$ cat config.mk
export PLATFORM = asap7
export DESIGN_NAME = reg_snoop_fifo
export DESIGN_NICKNAME = d
export VERILOG_FILES = /design/src/rtl/cpu_pkg.sv /design/src/rtl/reg_snoop_mem.sv /design/src/rtl/reg_snoop_fifo.sv
export SDC_FILE = /design/constraint.sdc
export NUM_CORES = 1
export LEC_CHECK = 0
export ABC_AREA = 1
export BUFFER_PORTS_ARGS = -buffer_cell BUFx2_ASAP7_75t_R
export CORE_MARGIN = 1
export CORE_UTILIZATION = 59
export CORNER = BC
export CTS_CLUSTER_DIAMETER = 10
export DETAILED_ROUTE_END_ITERATION = 10
export PLACE_DENSITY = 0.87
export SLEW_MARGIN = 5
export SYNTH_ARGS = -nofsm -noshare
export SYNTH_HDL_FRONTEND = slang
export SYNTH_SLANG_ARGS = --single-unit
$ cat constraint.sdc
# times in ps, capacitances in fF
create_clock -name clk -period 270 [get_ports clk]
set_input_delay 27 -clock clk [delete_from_list [all_inputs] [get_ports clk]]
set_output_delay 27 -clock clk [all_outputs]
set_load 5 [all_outputs]
$ cat src/rtl/cpu_pkg.sv
// Shared CPU definitions: register word width, snoop FIFO depth and the
// register word type used by the register-snoop logic.
package cpu_pkg;

   localparam int REG_W       = 16;
   localparam int SNOOP_DEPTH = 4;

   typedef logic [REG_W-1:0] reg_word_t;

endpackage : cpu_pkg

$ cat src/rtl/reg_snoop_mem.sv
// DEPTH x DATA_W storage for the register snoop FIFO: one synchronous write
// port, one asynchronous read port, no reset on the array.
module reg_snoop_mem #(
   parameter int DATA_W = 16,
   parameter int DEPTH  = 4,
   parameter int PW     = $clog2(DEPTH)
) (
   input  logic              clk,
   input  logic              wr_en,
   input  logic [PW-1:0]     wr_addr,
   input  logic [DATA_W-1:0] wr_data,
   input  logic [PW-1:0]     rd_addr,
   output logic [DATA_W-1:0] rd_data
);

   logic [DATA_W-1:0] mem_q [DEPTH];

   // write port
   always_ff @(posedge clk) begin
      if (wr_en) begin
         mem_q[wr_addr] <= wr_data;
      end
   end

   assign rd_data = mem_q[rd_addr];

endmodule : reg_snoop_mem

$ cat src/rtl/reg_snoop_fifo.sv
// Captures every register load and replays the words in order over valid/ready.
// Optional sticky drop flag enabled by macro REG_SNOOP_FIFO_OVF_EN.
module reg_snoop_fifo
   import cpu_pkg::*;
#(
   parameter int DATA_W = REG_W,
   parameter int DEPTH  = SNOOP_DEPTH
) (
   input  logic                       clk,
   input  logic                       rst,
   input  logic                       load_in,
   input  logic [DATA_W-1:0]          data_in,
   output logic                       out_valid,
   input  logic                       out_ready,
   output logic [DATA_W-1:0]          out_data,
   output logic [$clog2(DEPTH+1)-1:0] count,
   output logic                       overflow,
   input  logic                       ovf_clr
);

   localparam int PW = $clog2(DEPTH);
   localparam int CW = $clog2(DEPTH+1);

   logic [PW-1:0]     wr_ptr_q, wr_ptr_d;
   logic [PW-1:0]     rd_ptr_q, rd_ptr_d;
   logic [CW-1:0]     count_q, count_d;
   logic              ovf_q, ovf_d;
   logic              push_s, pop_s, drop_s, full_s, empty_s;
   logic [DATA_W-1:0] rd_data_s;

   // handshake decode, pointer/count/overflow next state
   always_comb begin
      full_s   = (count_q == CW'(DEPTH));
      empty_s  = (count_q == {CW{1'b0}});
      pop_s    = out_ready && !empty_s;
      push_s   = load_in && (!full_s || pop_s);
      drop_s   = load_in && full_s && !pop_s;
      wr_ptr_d = wr_ptr_q;
      rd_ptr_d = rd_ptr_q;
      count_d  = count_q + CW'(push_s) - CW'(pop_s);
      ovf_d    = 1'b0;
      if (push_s) begin
         wr_ptr_d = wr_ptr_q + PW'(1);
      end else begin
         wr_ptr_d = wr_ptr_q;
      end
      if (pop_s) begin
         rd_ptr_d = rd_ptr_q + PW'(1);
      end else begin
         rd_ptr_d = rd_ptr_q;
      end
`ifdef REG_SNOOP_FIFO_OVF_EN
      // a drop at the same edge as a clear keeps the flag set
      if (drop_s) begin
         ovf_d = 1'b1;
      end else if (ovf_clr) begin
         ovf_d = 1'b0;
      end else begin
         ovf_d = ovf_q;
      end
`else
      ovf_d = 1'b0;
`endif
   end

`ifndef REG_SNOOP_FIFO_OVF_EN
   logic unused_ovf_clr_s;
   assign unused_ovf_clr_s = ovf_clr;
`endif

   // state register
   always_ff @(posedge clk or posedge rst) begin
      if (rst) begin
         wr_ptr_q <= {PW{1'b0}};
         rd_ptr_q <= {PW{1'b0}};
         count_q  <= {CW{1'b0}};
         ovf_q    <= 1'b0;
      end else begin
         wr_ptr_q <= wr_ptr_d;
         rd_ptr_q <= rd_ptr_d;
         count_q  <= count_d;
         ovf_q    <= ovf_d;
      end
   end

   reg_snoop_mem #(
      .DATA_W (DATA_W),
      .DEPTH  (DEPTH),
      .PW     (PW)
   ) u_mem (
      .clk     (clk),
      .wr_en   (push_s),
      .wr_addr (wr_ptr_q),
      .wr_data (data_in),
      .rd_addr (rd_ptr_q),
      .rd_data (rd_data_s)
   );

   // empty FIFO presents zero, so stale or unwritten storage never leaks out
   assign out_valid = !empty_s;
   assign out_data  = out_valid ? rd_data_s : {DATA_W{1'b0}};
   assign count     = count_q;
   assign overflow  = ovf_q;

endmodule : reg_snoop_fifo

==> metrics.md, run 1 <==
| Metric | Value |
|---|---|
| Status | completed |
| Synth unique cells | 18 |
| I/O pins | 42 |
| Sw Pwr | 1080 uW |
| Core region area | 80.8 um2 |
| Gr ovfl total | 0 |
| Total track usage | 9.48% |
| Worst-path cell chain | BUFx3 > NAND3x1 > INVx1 > BUFx3 > AOI21x1 > BUFx2 |
| Tmin final | 246 ps |
| PortBufs | 39 |
| HP Class | input pin to register |
| PwrDens | 45400 mW/mm2 |
| Most common cell after layout, fill and taps aside | AO21x1 |
| Die Y | 11.1 um |
| Crit path top cell by count | BUFx3 |
| Max Cap Viol | 0 |
| Skew final | 4.12 ps |
| Internal power | 1460 uW |
| Vias per std cell | 7.12 |
| Root Driver | BUFx2 |
| Nets | 453 |
| Post-synth top area share | 37.9% |
| Yosys reg bits | 71 |
| Starting density of the core | 60.9% |
| DRC viols | 0 |
| Slew @ Worst Pin | 103 ps |
| CP max-delay cell | DFFASRHQNx1 |
| Critical Path Source Type | register |
| CTS sink cnt | 71 |
| Core Rows | 33 |
| Setup violators final | 0 |
| Combinational power share | 56.1% |
| CTS Buffer Depth | 2 |
| Final TNS setup | 0 ps |
| H-Tree Depth | 3 |
| Crit end category | output port |
| Top Family by Delay on Critical Path | buffers and inverters |
| Worst vdd ir | 0.0102 V |
| Iteration-0 DRC Markers | 94 |
| Die X | 11.1 um |
| Synth Cell Area | 49.2 um2 |
| Routed Antenna Nets | 0 |
| Clock power frac | 8.6% |
| Mapped Cells | 370 |
| Num CTS Buffers | 9 |
| Final Max Tran Viols | 0 |
| Unrepaired setup endpoints after global routing | false |
| Largest net degree at the start of global routing | 54 |
| Sequential fraction of the synthesis area | 43.3% |
| Final hold vios | 0 |
| Post-Route WL | 914 um |
| Ys Warns | 1 |
| Hold_ws | 3.64 ps |
| Worst path required time | 243 ps |
| Reg power frac | 35.3% |
| Reg clk slew, reported paths | 27 ps |
| Crit Path Max Fanout | 16 |
| Share of layout cells above drive strength 1 | 22.0% |
| Crit-path max cell delay | 48 ps |
| Total die area | 124 um2 |
| DR pass1 iterations | 2 |
| Critical Path AT | 219 ps |
| Avg Synthesized Cell Area | 0.133 um2 |
| Commonest cells after routing, fill and taps aside | 129 x AO21x1, 67 x BUFx2, 66 x OAI21x1 |
| Setup Fix Bufs, Post-CTS | 0 |
| Total number of vias | 3574 |
| Hpwl dp | 601 um |
| First-pass GRT wire length | 1.51 mm |
| Yosys top cell by area | DFFHQNx1 |
| ANT cells | 0 |
| Area Growth Syn to Fin | 13.3% |
| Slew margin rel. | 67.9% |
| Avg WL per Cell | 1.82 um |
| Switch share | 42.4% |
| Area contributors post-synth | DFFHQNx1 38%, AO21x1 23%, OAI21x1 16% |
| CP Buf/Inv Count | 4 |
| Achievable frequency | 4060 MHz |
| Vias in the first global route | 3365 |
| Fin crit share | 91.3% |
| Worst skew pair latency | 48 ps |
| Setup CP Type | register to output port |
| Gpl congestion | 0.521 |
| CTS tree | built |
| P_leak | 0.0274 uW |
==> synthesized netlist by cell type (all sizes together) <==
library cell,instances
AND2,2
AO21,129
AOI21,19
BUF,28
DFFASRHQN,7
DFFHQN,64
FA,1
INV,29
NAND2,11
NAND3,2
NOR2,5
OAI21,66
TIEHI,1
TIELO,1
XOR2,5
==> per-layer routing <==
layer	routed length (um)	track usage, %	vias to the layer above
M1	-	-	1382
M2	312	20.2	1916
M3	473	19.7	237
M4	92	2.22	39
M5	36	3.90	0
M6	0	0	0
M7	0	0	-
==> layout make-up <==
class                           instances  area [um2]
Clock buffer                           11       0.846
Tap cell                               66        1.92
Inverter                               29        1.27
Fill cell                             433        25.0
Tie cell                                8       0.350
Clock inverter                          5       0.394
Timing Repair Buffer                   72        5.53
Sequential cell                        71        21.3
Multi-Input combinational cell        240        24.2
==> cell families after synthesis <==
group,synth area share [%]
AO/OA/AOI/OAI,43.1
flip-flops,43.3
buffers and inverters,7.46
AND/OR/NAND/NOR,3.97
XOR/XNOR,1.63
other,0.178
adder cells (fa/ha/maj),0.415
==> registers in the layout, indices dropped and copies added (netlist names) <==
name / count
count: 3
rd_ptr_q: 2
u_mem.mem_q: 64
wr_ptr_q: 2
==> per-stage QoR <==
step	instances	power [uW]	instance area (um2)	util (%)	setup slack, ps
final	502	2530	55.8	69.0	23.5
after global routing	502	2620	55.8	69.0	12.4
after CTS	501	2540	55.7	68.9	24.1
after detailed placement	468	2330	53.2	65.9	62.5
after global placement	468	2310	53.2	65.9	66.6
after floorplan	376	2120	49.5	-	42.5
==> what timing repair did <==
action / 4_1_cts / 5_1_grt
setup endpoints to repair: 0 / 0
gates resized for setup: 0 / 0
hold endpoints to repair: 54 / 3
hold buffers: 17 / 1
==> tightest hold or removal path, delay by kind of cell <==
| family | cells | cell delay (ps) |
|---|---|---|
| buf+inv | 1 | 12 |
| compound gates | 2 | 13 |
| simple gates | 2 | 13 |
==> power groups by stage <==
stage | Combinational (uW) | Sequential (uW) | Clock [uW]
floorplan | 1220 | 896 | 0
finish | 1420 | 894 | 219
global route | 1480 | 907 | 230
global placement | 1400 | 906 | 0
detailed placement | 1420 | 913 | 0
CTS | 1430 | 894 | 218
==> path summary, 6_finish.rpt <==
| kind | start | to | slack (ps) | cells past startpoint |
|---|---|---|---|---|
| hold / removal | load_in | count[0] | 4 | 5 |
| setup / recovery | count[1] | out_data[9] | 24 | 6 |
| setup reg to reg | count[0] | wr_ptr_q[1] | 64 | 6 |
| max in group asynchronous | rst | rd_ptr_q[1] | 250 | 4 |
| hold reg to reg | u_mem.mem_q[2][11] | u_mem.mem_q[2][11] | 43 | 2 |
| min in group asynchronous | rst | count[1] | 7 | 4 |
Power figures use the tool's default switching activity.
==> run 2: changes to the inputs <==
--- a/config.mk
+++ b/config.mk
@@ -7,12 +7,14 @@
 export LEC_CHECK = 0
 export ABC_AREA = 1
 export BUFFER_PORTS_ARGS = -buffer_cell BUFx2_ASAP7_75t_R
+export CELL_PAD_IN_SITES_DETAIL_PLACEMENT = 0
+export CELL_PAD_IN_SITES_GLOBAL_PLACEMENT = 1
 export CORE_MARGIN = 1
-export CORE_UTILIZATION = 59
+export CORE_UTILIZATION = 47
 export CORNER = BC
 export CTS_CLUSTER_DIAMETER = 10
 export DETAILED_ROUTE_END_ITERATION = 10
-export PLACE_DENSITY = 0.87
+export PLACE_DENSITY = 0.86
 export SLEW_MARGIN = 5
 export SYNTH_ARGS = -nofsm -noshare
 export SYNTH_HDL_FRONTEND = slang
==> run 2 against run 1 <==
Effect of this change:
- total power grew 0.95%
- hold slack lost 0.52 ps
- die area grew 21%
- worst setup slack lost 1.6 ps
- flip-flop and latch count is the same
- fmax shrank 0.66%
- clock power grew 8%
- critical path type unchanged
- highest routed layer unchanged
==> metrics.md, run 2 (synthesized netlist as in run 1, its figures left out) <==
| Metric | Value |
|---|---|
| Status | completed |
| WL M4 | 98 um (+6.5%) |
| P_leak | 0.0278 uW (+1.3%) |
| Share of layout cells above drive strength 1 | 22.2% (+0.18 points) |
| Worst vdd ir | 0.0124 V (+21%) |
| Final core occ | 55.2% (-14 points) |
| Num CTS Buffers | 9 (unchanged) |
| Iteration-0 DRC Markers | 91 (-3.2%) |
| Critical Path Source Type | register |
| CTS resizes | 0 (unchanged) |
| First-pass GRT wire length | 1.61 mm (+6.6%) |
| Vias per std cell | 6.85 (-3.8%) |
| Setup Fix Bufs, Post-CTS | 0 (unchanged) |
| Total die area | 150 um2 (+21%) |
| CTS tree | built |
| ANT cells | 0 (unchanged) |
| CP max-delay cell | DFFASRHQNx1 |
| Placed cell count | 477 (+1.9%) |
| Seq. cell area | 21.3 um2 (unchanged) |
| PortBufs | 39 (unchanged) |
| Total Power | 2560 uW (+0.95%) |
| CTS Buffer Depth | 2 (unchanged) |
| Final instance area | 56.3 um2 (+0.94%) |
| M2 Wirelength | 374 um (+20%) |
| HP Class | input pin to register |
| Starting density of the core | 48.3% (-13 points) |
| Gr ovfl total | 0 (unchanged) |
| Top Family by Delay on Critical Path | buffers and inverters |
| Avg WL per Cell | 1.90 um (+4.5%) |
| Hpwl dp | 634 um (+5.5%) |
| Core Rows | 37 (+12%) |
| Die Y | 12.2 um (+9.9%) |
| Post-Route WL | 972 um (+6.3%) |
| Final TNS setup | 0 ps (unchanged) |
| Fin crit share | 91.9% (+0.60 points) |
| DRC viols | 0 (unchanged) |
| Final Max Tran Viols | 0 (unchanged) |
| Biggest register | u_mem.mem_q |
| Crit Path Max Fanout | 16 (unchanged) |
| DR pass1 iterations | 4 (+2) |
| Fillers | 544 (+26%) |
| Skew final | 4.31 ps (+0.186 ps) |
| Worst-path cell chain | BUFx3 > NAND3x1 > INVx1 > BUFx3 > AOI21x1 > BUFx2 |
| Critical Path AT | 221 ps (+2 ps) |
| Total track usage | 8.37% (-1.1 points) |
| PwrDens | 45400 mW/mm2 (about the same) |
| CP Buf/Inv Count | 4 (unchanged) |
| Routed Antenna Nets | 0 (unchanged) |
| Vias in the first global route | 3402 (+1.1%) |
| Die X | 12.2 um (+9.9%) |
| Area occupied by multi-input gates | 24.2 um2 (unchanged) |
| Max reg flops | 64 (unchanged) |
| Root Driver | BUFx2 |
| Unrepaired setup endpoints after global routing | false |
| Crit-path max cell delay | 48 ps (about the same) |
| Setup CP Type | register to output port |
| Worst path required time | 243 ps (about the same) |
| Slew margin rel. | 69.1% (+1.2 points) |
| Area Growth Syn to Fin | 14.4% |
| Placed cell area | 53.6 um2 (+0.71%) |
| I/O pins | 42 (unchanged) |
| Final hold vios | 0 (unchanged) |
| Reg clk slew, reported paths | 26 ps (about the same) |
| Core region area | 102 um2 (+26%) |
| Slew @ Worst Pin | 98.9 ps (-3.73 ps) |
| Setup violators final | 0 (unchanged) |
| Crit end category | output port |
| CTS sink cnt | 71 (unchanged) |
| M3 wire len | 478 um (+1.1%) |
| Largest net degree at the start of global routing | 33 (-39%) |
| Max Cap Viol | 0 (unchanged) |
| Commonest cells after routing, fill and taps aside | 129 x AO21x1, 68 x BUFx2, 66 x OAI21x1 |
| Final std cells w/o fill | 511 (+1.8%) |
| H-Tree Depth | 3 (unchanged) |
| Nets | 454 (+0.22%) |
| Tmin final | 248 ps (+1.63 ps) |
| Achievable frequency | 4030 MHz (-0.66%) |
| Total number of vias | 3500 (-2.1%) |
| CTS Hold Bufs | 18 (+1) |
| Gpl congestion | 0.531 (+1.9%) |
| Crit path top cell by count | BUFx3 |
| Most common cell after layout, fill and taps aside | AO21x1 |
| Worst skew pair latency | 48 ps (about the same) |
| Top sig layer | M5 |
==> run 2: cell count changes in the layout (fill, tap and decap cells not counted) <==
cell	change
INVx5	+1
BUFx4f	-1
BUFx2	+1
INVx3	-2
BUFx6f	+1
BUFx12	+1
==> run 2: tightest hold or removal path, delay by kind of cell <==
| kind | cells | cell delay (ps) |
|---|---|---|
| simple gates | 2 | 13 |
| compound gates | 2 | 12 |
| buf+inv | 1 | 12 |
==> run 2: report_power, final <==
group	internal, uW	switching (uW)	total (uW)	leakage (uW)
Sequential	772	122	894	0.0108
Combinational	619	808	1430	0.0160
Clock	89.1	148	237	0.000968
Total	1480	1080	2560	0.0278
==> run 2: metrics by stage <==
step           hold WS (ps)  setup slack [ps]
2_1_floorplan          24.4              42.5
3_3_place_gp           35.3              61.9
3_5_place_dp           35.3              58.1
4_1_cts                2.13              21.9
5_1_grt                1.57              11.8
6_report               3.12              21.9
==> run 2: metal layers <==
layer / GRT usage [%] / vias up
M7: 0 / -
M6: 0 / 0
M5: 1.99 / 0
M4: 3.15 / 26
M3: 16.7 / 183
M2: 18.9 / 1907
M1: - / 1384
==> run 2: area by class of cell <==
cell class	count	share of cell area, %
inverter	29	2.25
multi-input combinational	240	42.9
tap	74	3.83
tie	8	0.621
timing repair buffer	73	10.1
clock buffer	12	1.84
sequential	71	37.9
clock inverter	4	0.621
==> run 2: path summary, 6_finish.rpt <==
path,depth (start not counted),from,to,slack (ps)
setup / recovery,6,count[1],out_data[7],22
hold / removal,5,load_in,count[0],3
setup reg to reg,7,count[0],u_mem.mem_q[3][11],54
hold reg to reg,2,u_mem.mem_q[3][1],u_mem.mem_q[3][1],43
max in group asynchronous,4,rst,rd_ptr_q[1],249
min in group asynchronous,4,rst,wr_ptr_q[0],8
==> run 3: changes to the inputs <==
--- a/config.mk
+++ b/config.mk
@@ -6,14 +6,14 @@
 export NUM_CORES = 1
 export LEC_CHECK = 0
 export ABC_AREA = 1
-export BUFFER_PORTS_ARGS = -buffer_cell BUFx2_ASAP7_75t_R
 export CELL_PAD_IN_SITES_DETAIL_PLACEMENT = 0
 export CELL_PAD_IN_SITES_GLOBAL_PLACEMENT = 1
 export CORE_MARGIN = 1
-export CORE_UTILIZATION = 47
+export CORE_UTILIZATION = 50
 export CORNER = BC
 export CTS_CLUSTER_DIAMETER = 10
 export DETAILED_ROUTE_END_ITERATION = 10
+export DONT_BUFFER_PORTS = 1
 export PLACE_DENSITY = 0.86
 export SLEW_MARGIN = 5
 export SYNTH_ARGS = -nofsm -noshare
==> run 3 against run 2 <==
Effect of this change:
- core utilization up 1.8 points
- fmax down 2.5%
- combinational power down 8%
- sequential power about the same
- flip-flop and latch count unchanged
- hold slack worse by 0.90 ps
- highest routed layer unchanged
- total power down 2.7%
==> metrics.md, run 3 (synthesized netlist as in run 1, its figures left out) <==
| Metric | Value |
|---|---|
| Post-Place Worst Slack | 51.8 ps (-6.24 ps) |
| M3 GRT Util | 16.3% (-0.47 points) |
| Unrepaired setup endpoints after global routing | false |
| Total number of vias | 3456 (-1.3%) |
| Hpwl dp | 587 um (-7.3%) |
| Commonest cells after routing, fill and taps aside | 129 x AO21x1, 66 x OAI21x1, 64 x DFFHQNx1 |
| Tmin final | 255 ps (+6.42 ps) |
| I/O pins | 42 (unchanged) |
| CTS Hold Bufs | 22 (+4) |
| Die X | 11.9 um (-2.6%) |
| Vias per std cell | 7.14 (+4.3%) |
| Setup CP Type | register to output port |
| Area Growth Syn to Fin | 11.2% |
| Global routing usage on M2 | 20.3% (+1.3 points) |
| M2 Wirelength | 369 um (-1.3%) |
| Slew margin rel. | 70.9% (+1.8 points) |
| Largest net degree at the start of global routing | 49 (+48%) |
| Crit Path Max Fanout | 9 (-7) |
| Total die area | 142 um2 (-5.0%) |
| Total track usage | 8.48% (+0.11 points) |
| Fin crit share | 94.3% (+2.4 points) |
| Avg WL per Cell | 1.96 um (+3.2%) |
| Status | completed |
| Die Y | 11.9 um (-2.6%) |
| Core region area | 96.1 um2 (-5.8%) |
| Share of layout cells above drive strength 1 | 17.5% (-4.7 points) |
| Most common cell after layout, fill and taps aside | AO21x1 |
| DRC viols | 0 (unchanged) |
| Worst skew pair latency | 45 ps (-2 ps) |
| First-pass GRT wire length | 1.49 mm (-7.3%) |
| Crit-path max cell delay | 48 ps (about the same) |
| Critical Path Source Type | register |
| Most used routing layer | M2 |
| Nets | 429 (-5.5%) |
| Starting density of the core | 51.3% (+3.0 points) |
| Final Max Tran Viols | 0 (unchanged) |
| Gr ovfl total | 0 (unchanged) |
| Skew final | 3.17 ps (-1.14 ps) |
| CTS sink cnt | 71 (unchanged) |
| CTS Buffer Depth | 2 (unchanged) |
| PortBufs | 0 (-100%) |
| WL M4 | 98 um (unchanged) |
| Setup Fix Bufs, Post-CTS | 0 (unchanged) |
| Slew @ Worst Pin | 93.0 ps (-5.86 ps) |
| Final TNS setup | 0 ps (unchanged) |
| Core Rows | 36 (-2.7%) |
| Biggest register | u_mem.mem_q |
| Top Family by Delay on Critical Path | buffers and inverters |
| R2R cell count | 7 (unchanged) |
| Gpl congestion | 0.521 (-1.8%) |
| ANT cells | 0 (unchanged) |
| M3 wire len | 458 um (-4.2%) |
| P_leak | 0.0269 uW (-3.1%) |
| Iteration-0 DRC Markers | 80 (-12%) |
| Root Driver | BUFx2 |
| Placed cell count | 434 (-9.0%) |
| Worst vdd ir | 0.0113 V (-9.2%) |
| CP max-delay cell | DFFASRHQNx1 |
| Achievable frequency | 3930 MHz (-2.5%) |
| Worst-path cell chain | BUFx3 > NAND3x1 > INVx1 > BUFx6f > AOI21x1 |
| PwrDens | 45500 mW/mm2 (about the same) |
| Final hold vios | 0 (unchanged) |
| Worst Hold Endpoint | u_mem.mem_q[1][7] |
| Max Cap Viol | 0 (unchanged) |
| Worst R2R End | u_mem.mem_q[2][13] |
| Post-Route WL | 950 um (-2.3%) |
| CP Buf/Inv Count | 3 (-1) |
| Hold path cells | 3 (-2) |
| DR pass1 iterations | 2 (-2) |
| Post-layout worst setup margin | 15.5 ps (-6.42 ps) |
| Hold Startpoint | data_in[7] |
| M4 GRT Util | 2.49% (-0.67 points) |
| CTS resizes | 0 (unchanged) |
| Total Power | 2490 uW (-2.7%) |
| HP Class | input pin to register |
| Critical Path AT | 228 ps (+6 ps) |
| Final std cells w/o fill | 484 (-5.3%) |
| Worst r2r src | count[0] |
| H-Tree Depth | 3 (unchanged) |
| Num CTS Buffers | 9 (unchanged) |
| Worst path required time | 243 ps (about the same) |
| Reg clk slew, reported paths | 25 ps (about the same) |
| Routed Antenna Nets | 0 (unchanged) |
| Vias in the first global route | 3125 (-8.1%) |
| Setup violators final | 0 (unchanged) |
| Setup slack, reg-to-reg | 45 ps (-8 ps) |
| CTS tree | built |
| Max reg flops | 64 (unchanged) |
| Crit end category | output port |
## run 3: cell type report
type                       count  area, um2
clock buffer                  15       1.66
clock inverter                 1     0.0729
fill                         504       41.3
inverter                      29       1.27
multi-input combinational    240       24.2
sequential                    71       21.3
tap                           72       2.10
tie                            8      0.350
timing repair buffer          48       3.82
## run 3: how the worst max path moves through the flow
| stage | startpoint | slack (ps) | end | cells after the start |
|---|---|---|---|---|
| floorplan | count[1] | 42 | count[2] | 9 |
| global placement | count[0] | 53 | u_mem.mem_q[2][8] | 7 |
| finish | count[1] | 15 | out_data[15] | 5 |
| detailed placement | count[0] | 52 | u_mem.mem_q[2][9] | 7 |
| CTS | count[1] | 14 | out_data[15] | 5 |
| global route | count[1] | 4 | out_data[15] | 5 |
## run 3: metal layers
layer  share of wire, %  vias up
M1                    -     1334
M2                   39     1891
M3                   48      196
M4                   10       35
M5                  2.4        0
M6                    0        0
M7                    0        -
## run 3: report_power, final
part | total, uW | switching (uW) | internal (uW)
clock | 283 | 140 | 143
combinational | 1310 | 781 | 533
sequential | 892 | 120 | 772
## run 3: worst reg2reg max path, stage delays in order, from the launching register on
cell and delay (ps):
DFFASRHQNx1 58, NAND2x1 20, INVx1 10, AOI21x1 33, BUFx3 36, NAND2x1 10, BUFx3 29, OAI21x1 19
## run 3: metrics by stage
step	hold slack (ps)	cell area (um2)	utilization, %
2_1_floorplan	24.4	49.5	-
3_3_place_gp	23.5	50.5	52.6
3_5_place_dp	23.8	50.5	52.6
4_1_cts	0.197	53.9	56.1
5_1_grt	0.137	54.7	57.0
6_report	2.21	54.7	57.0
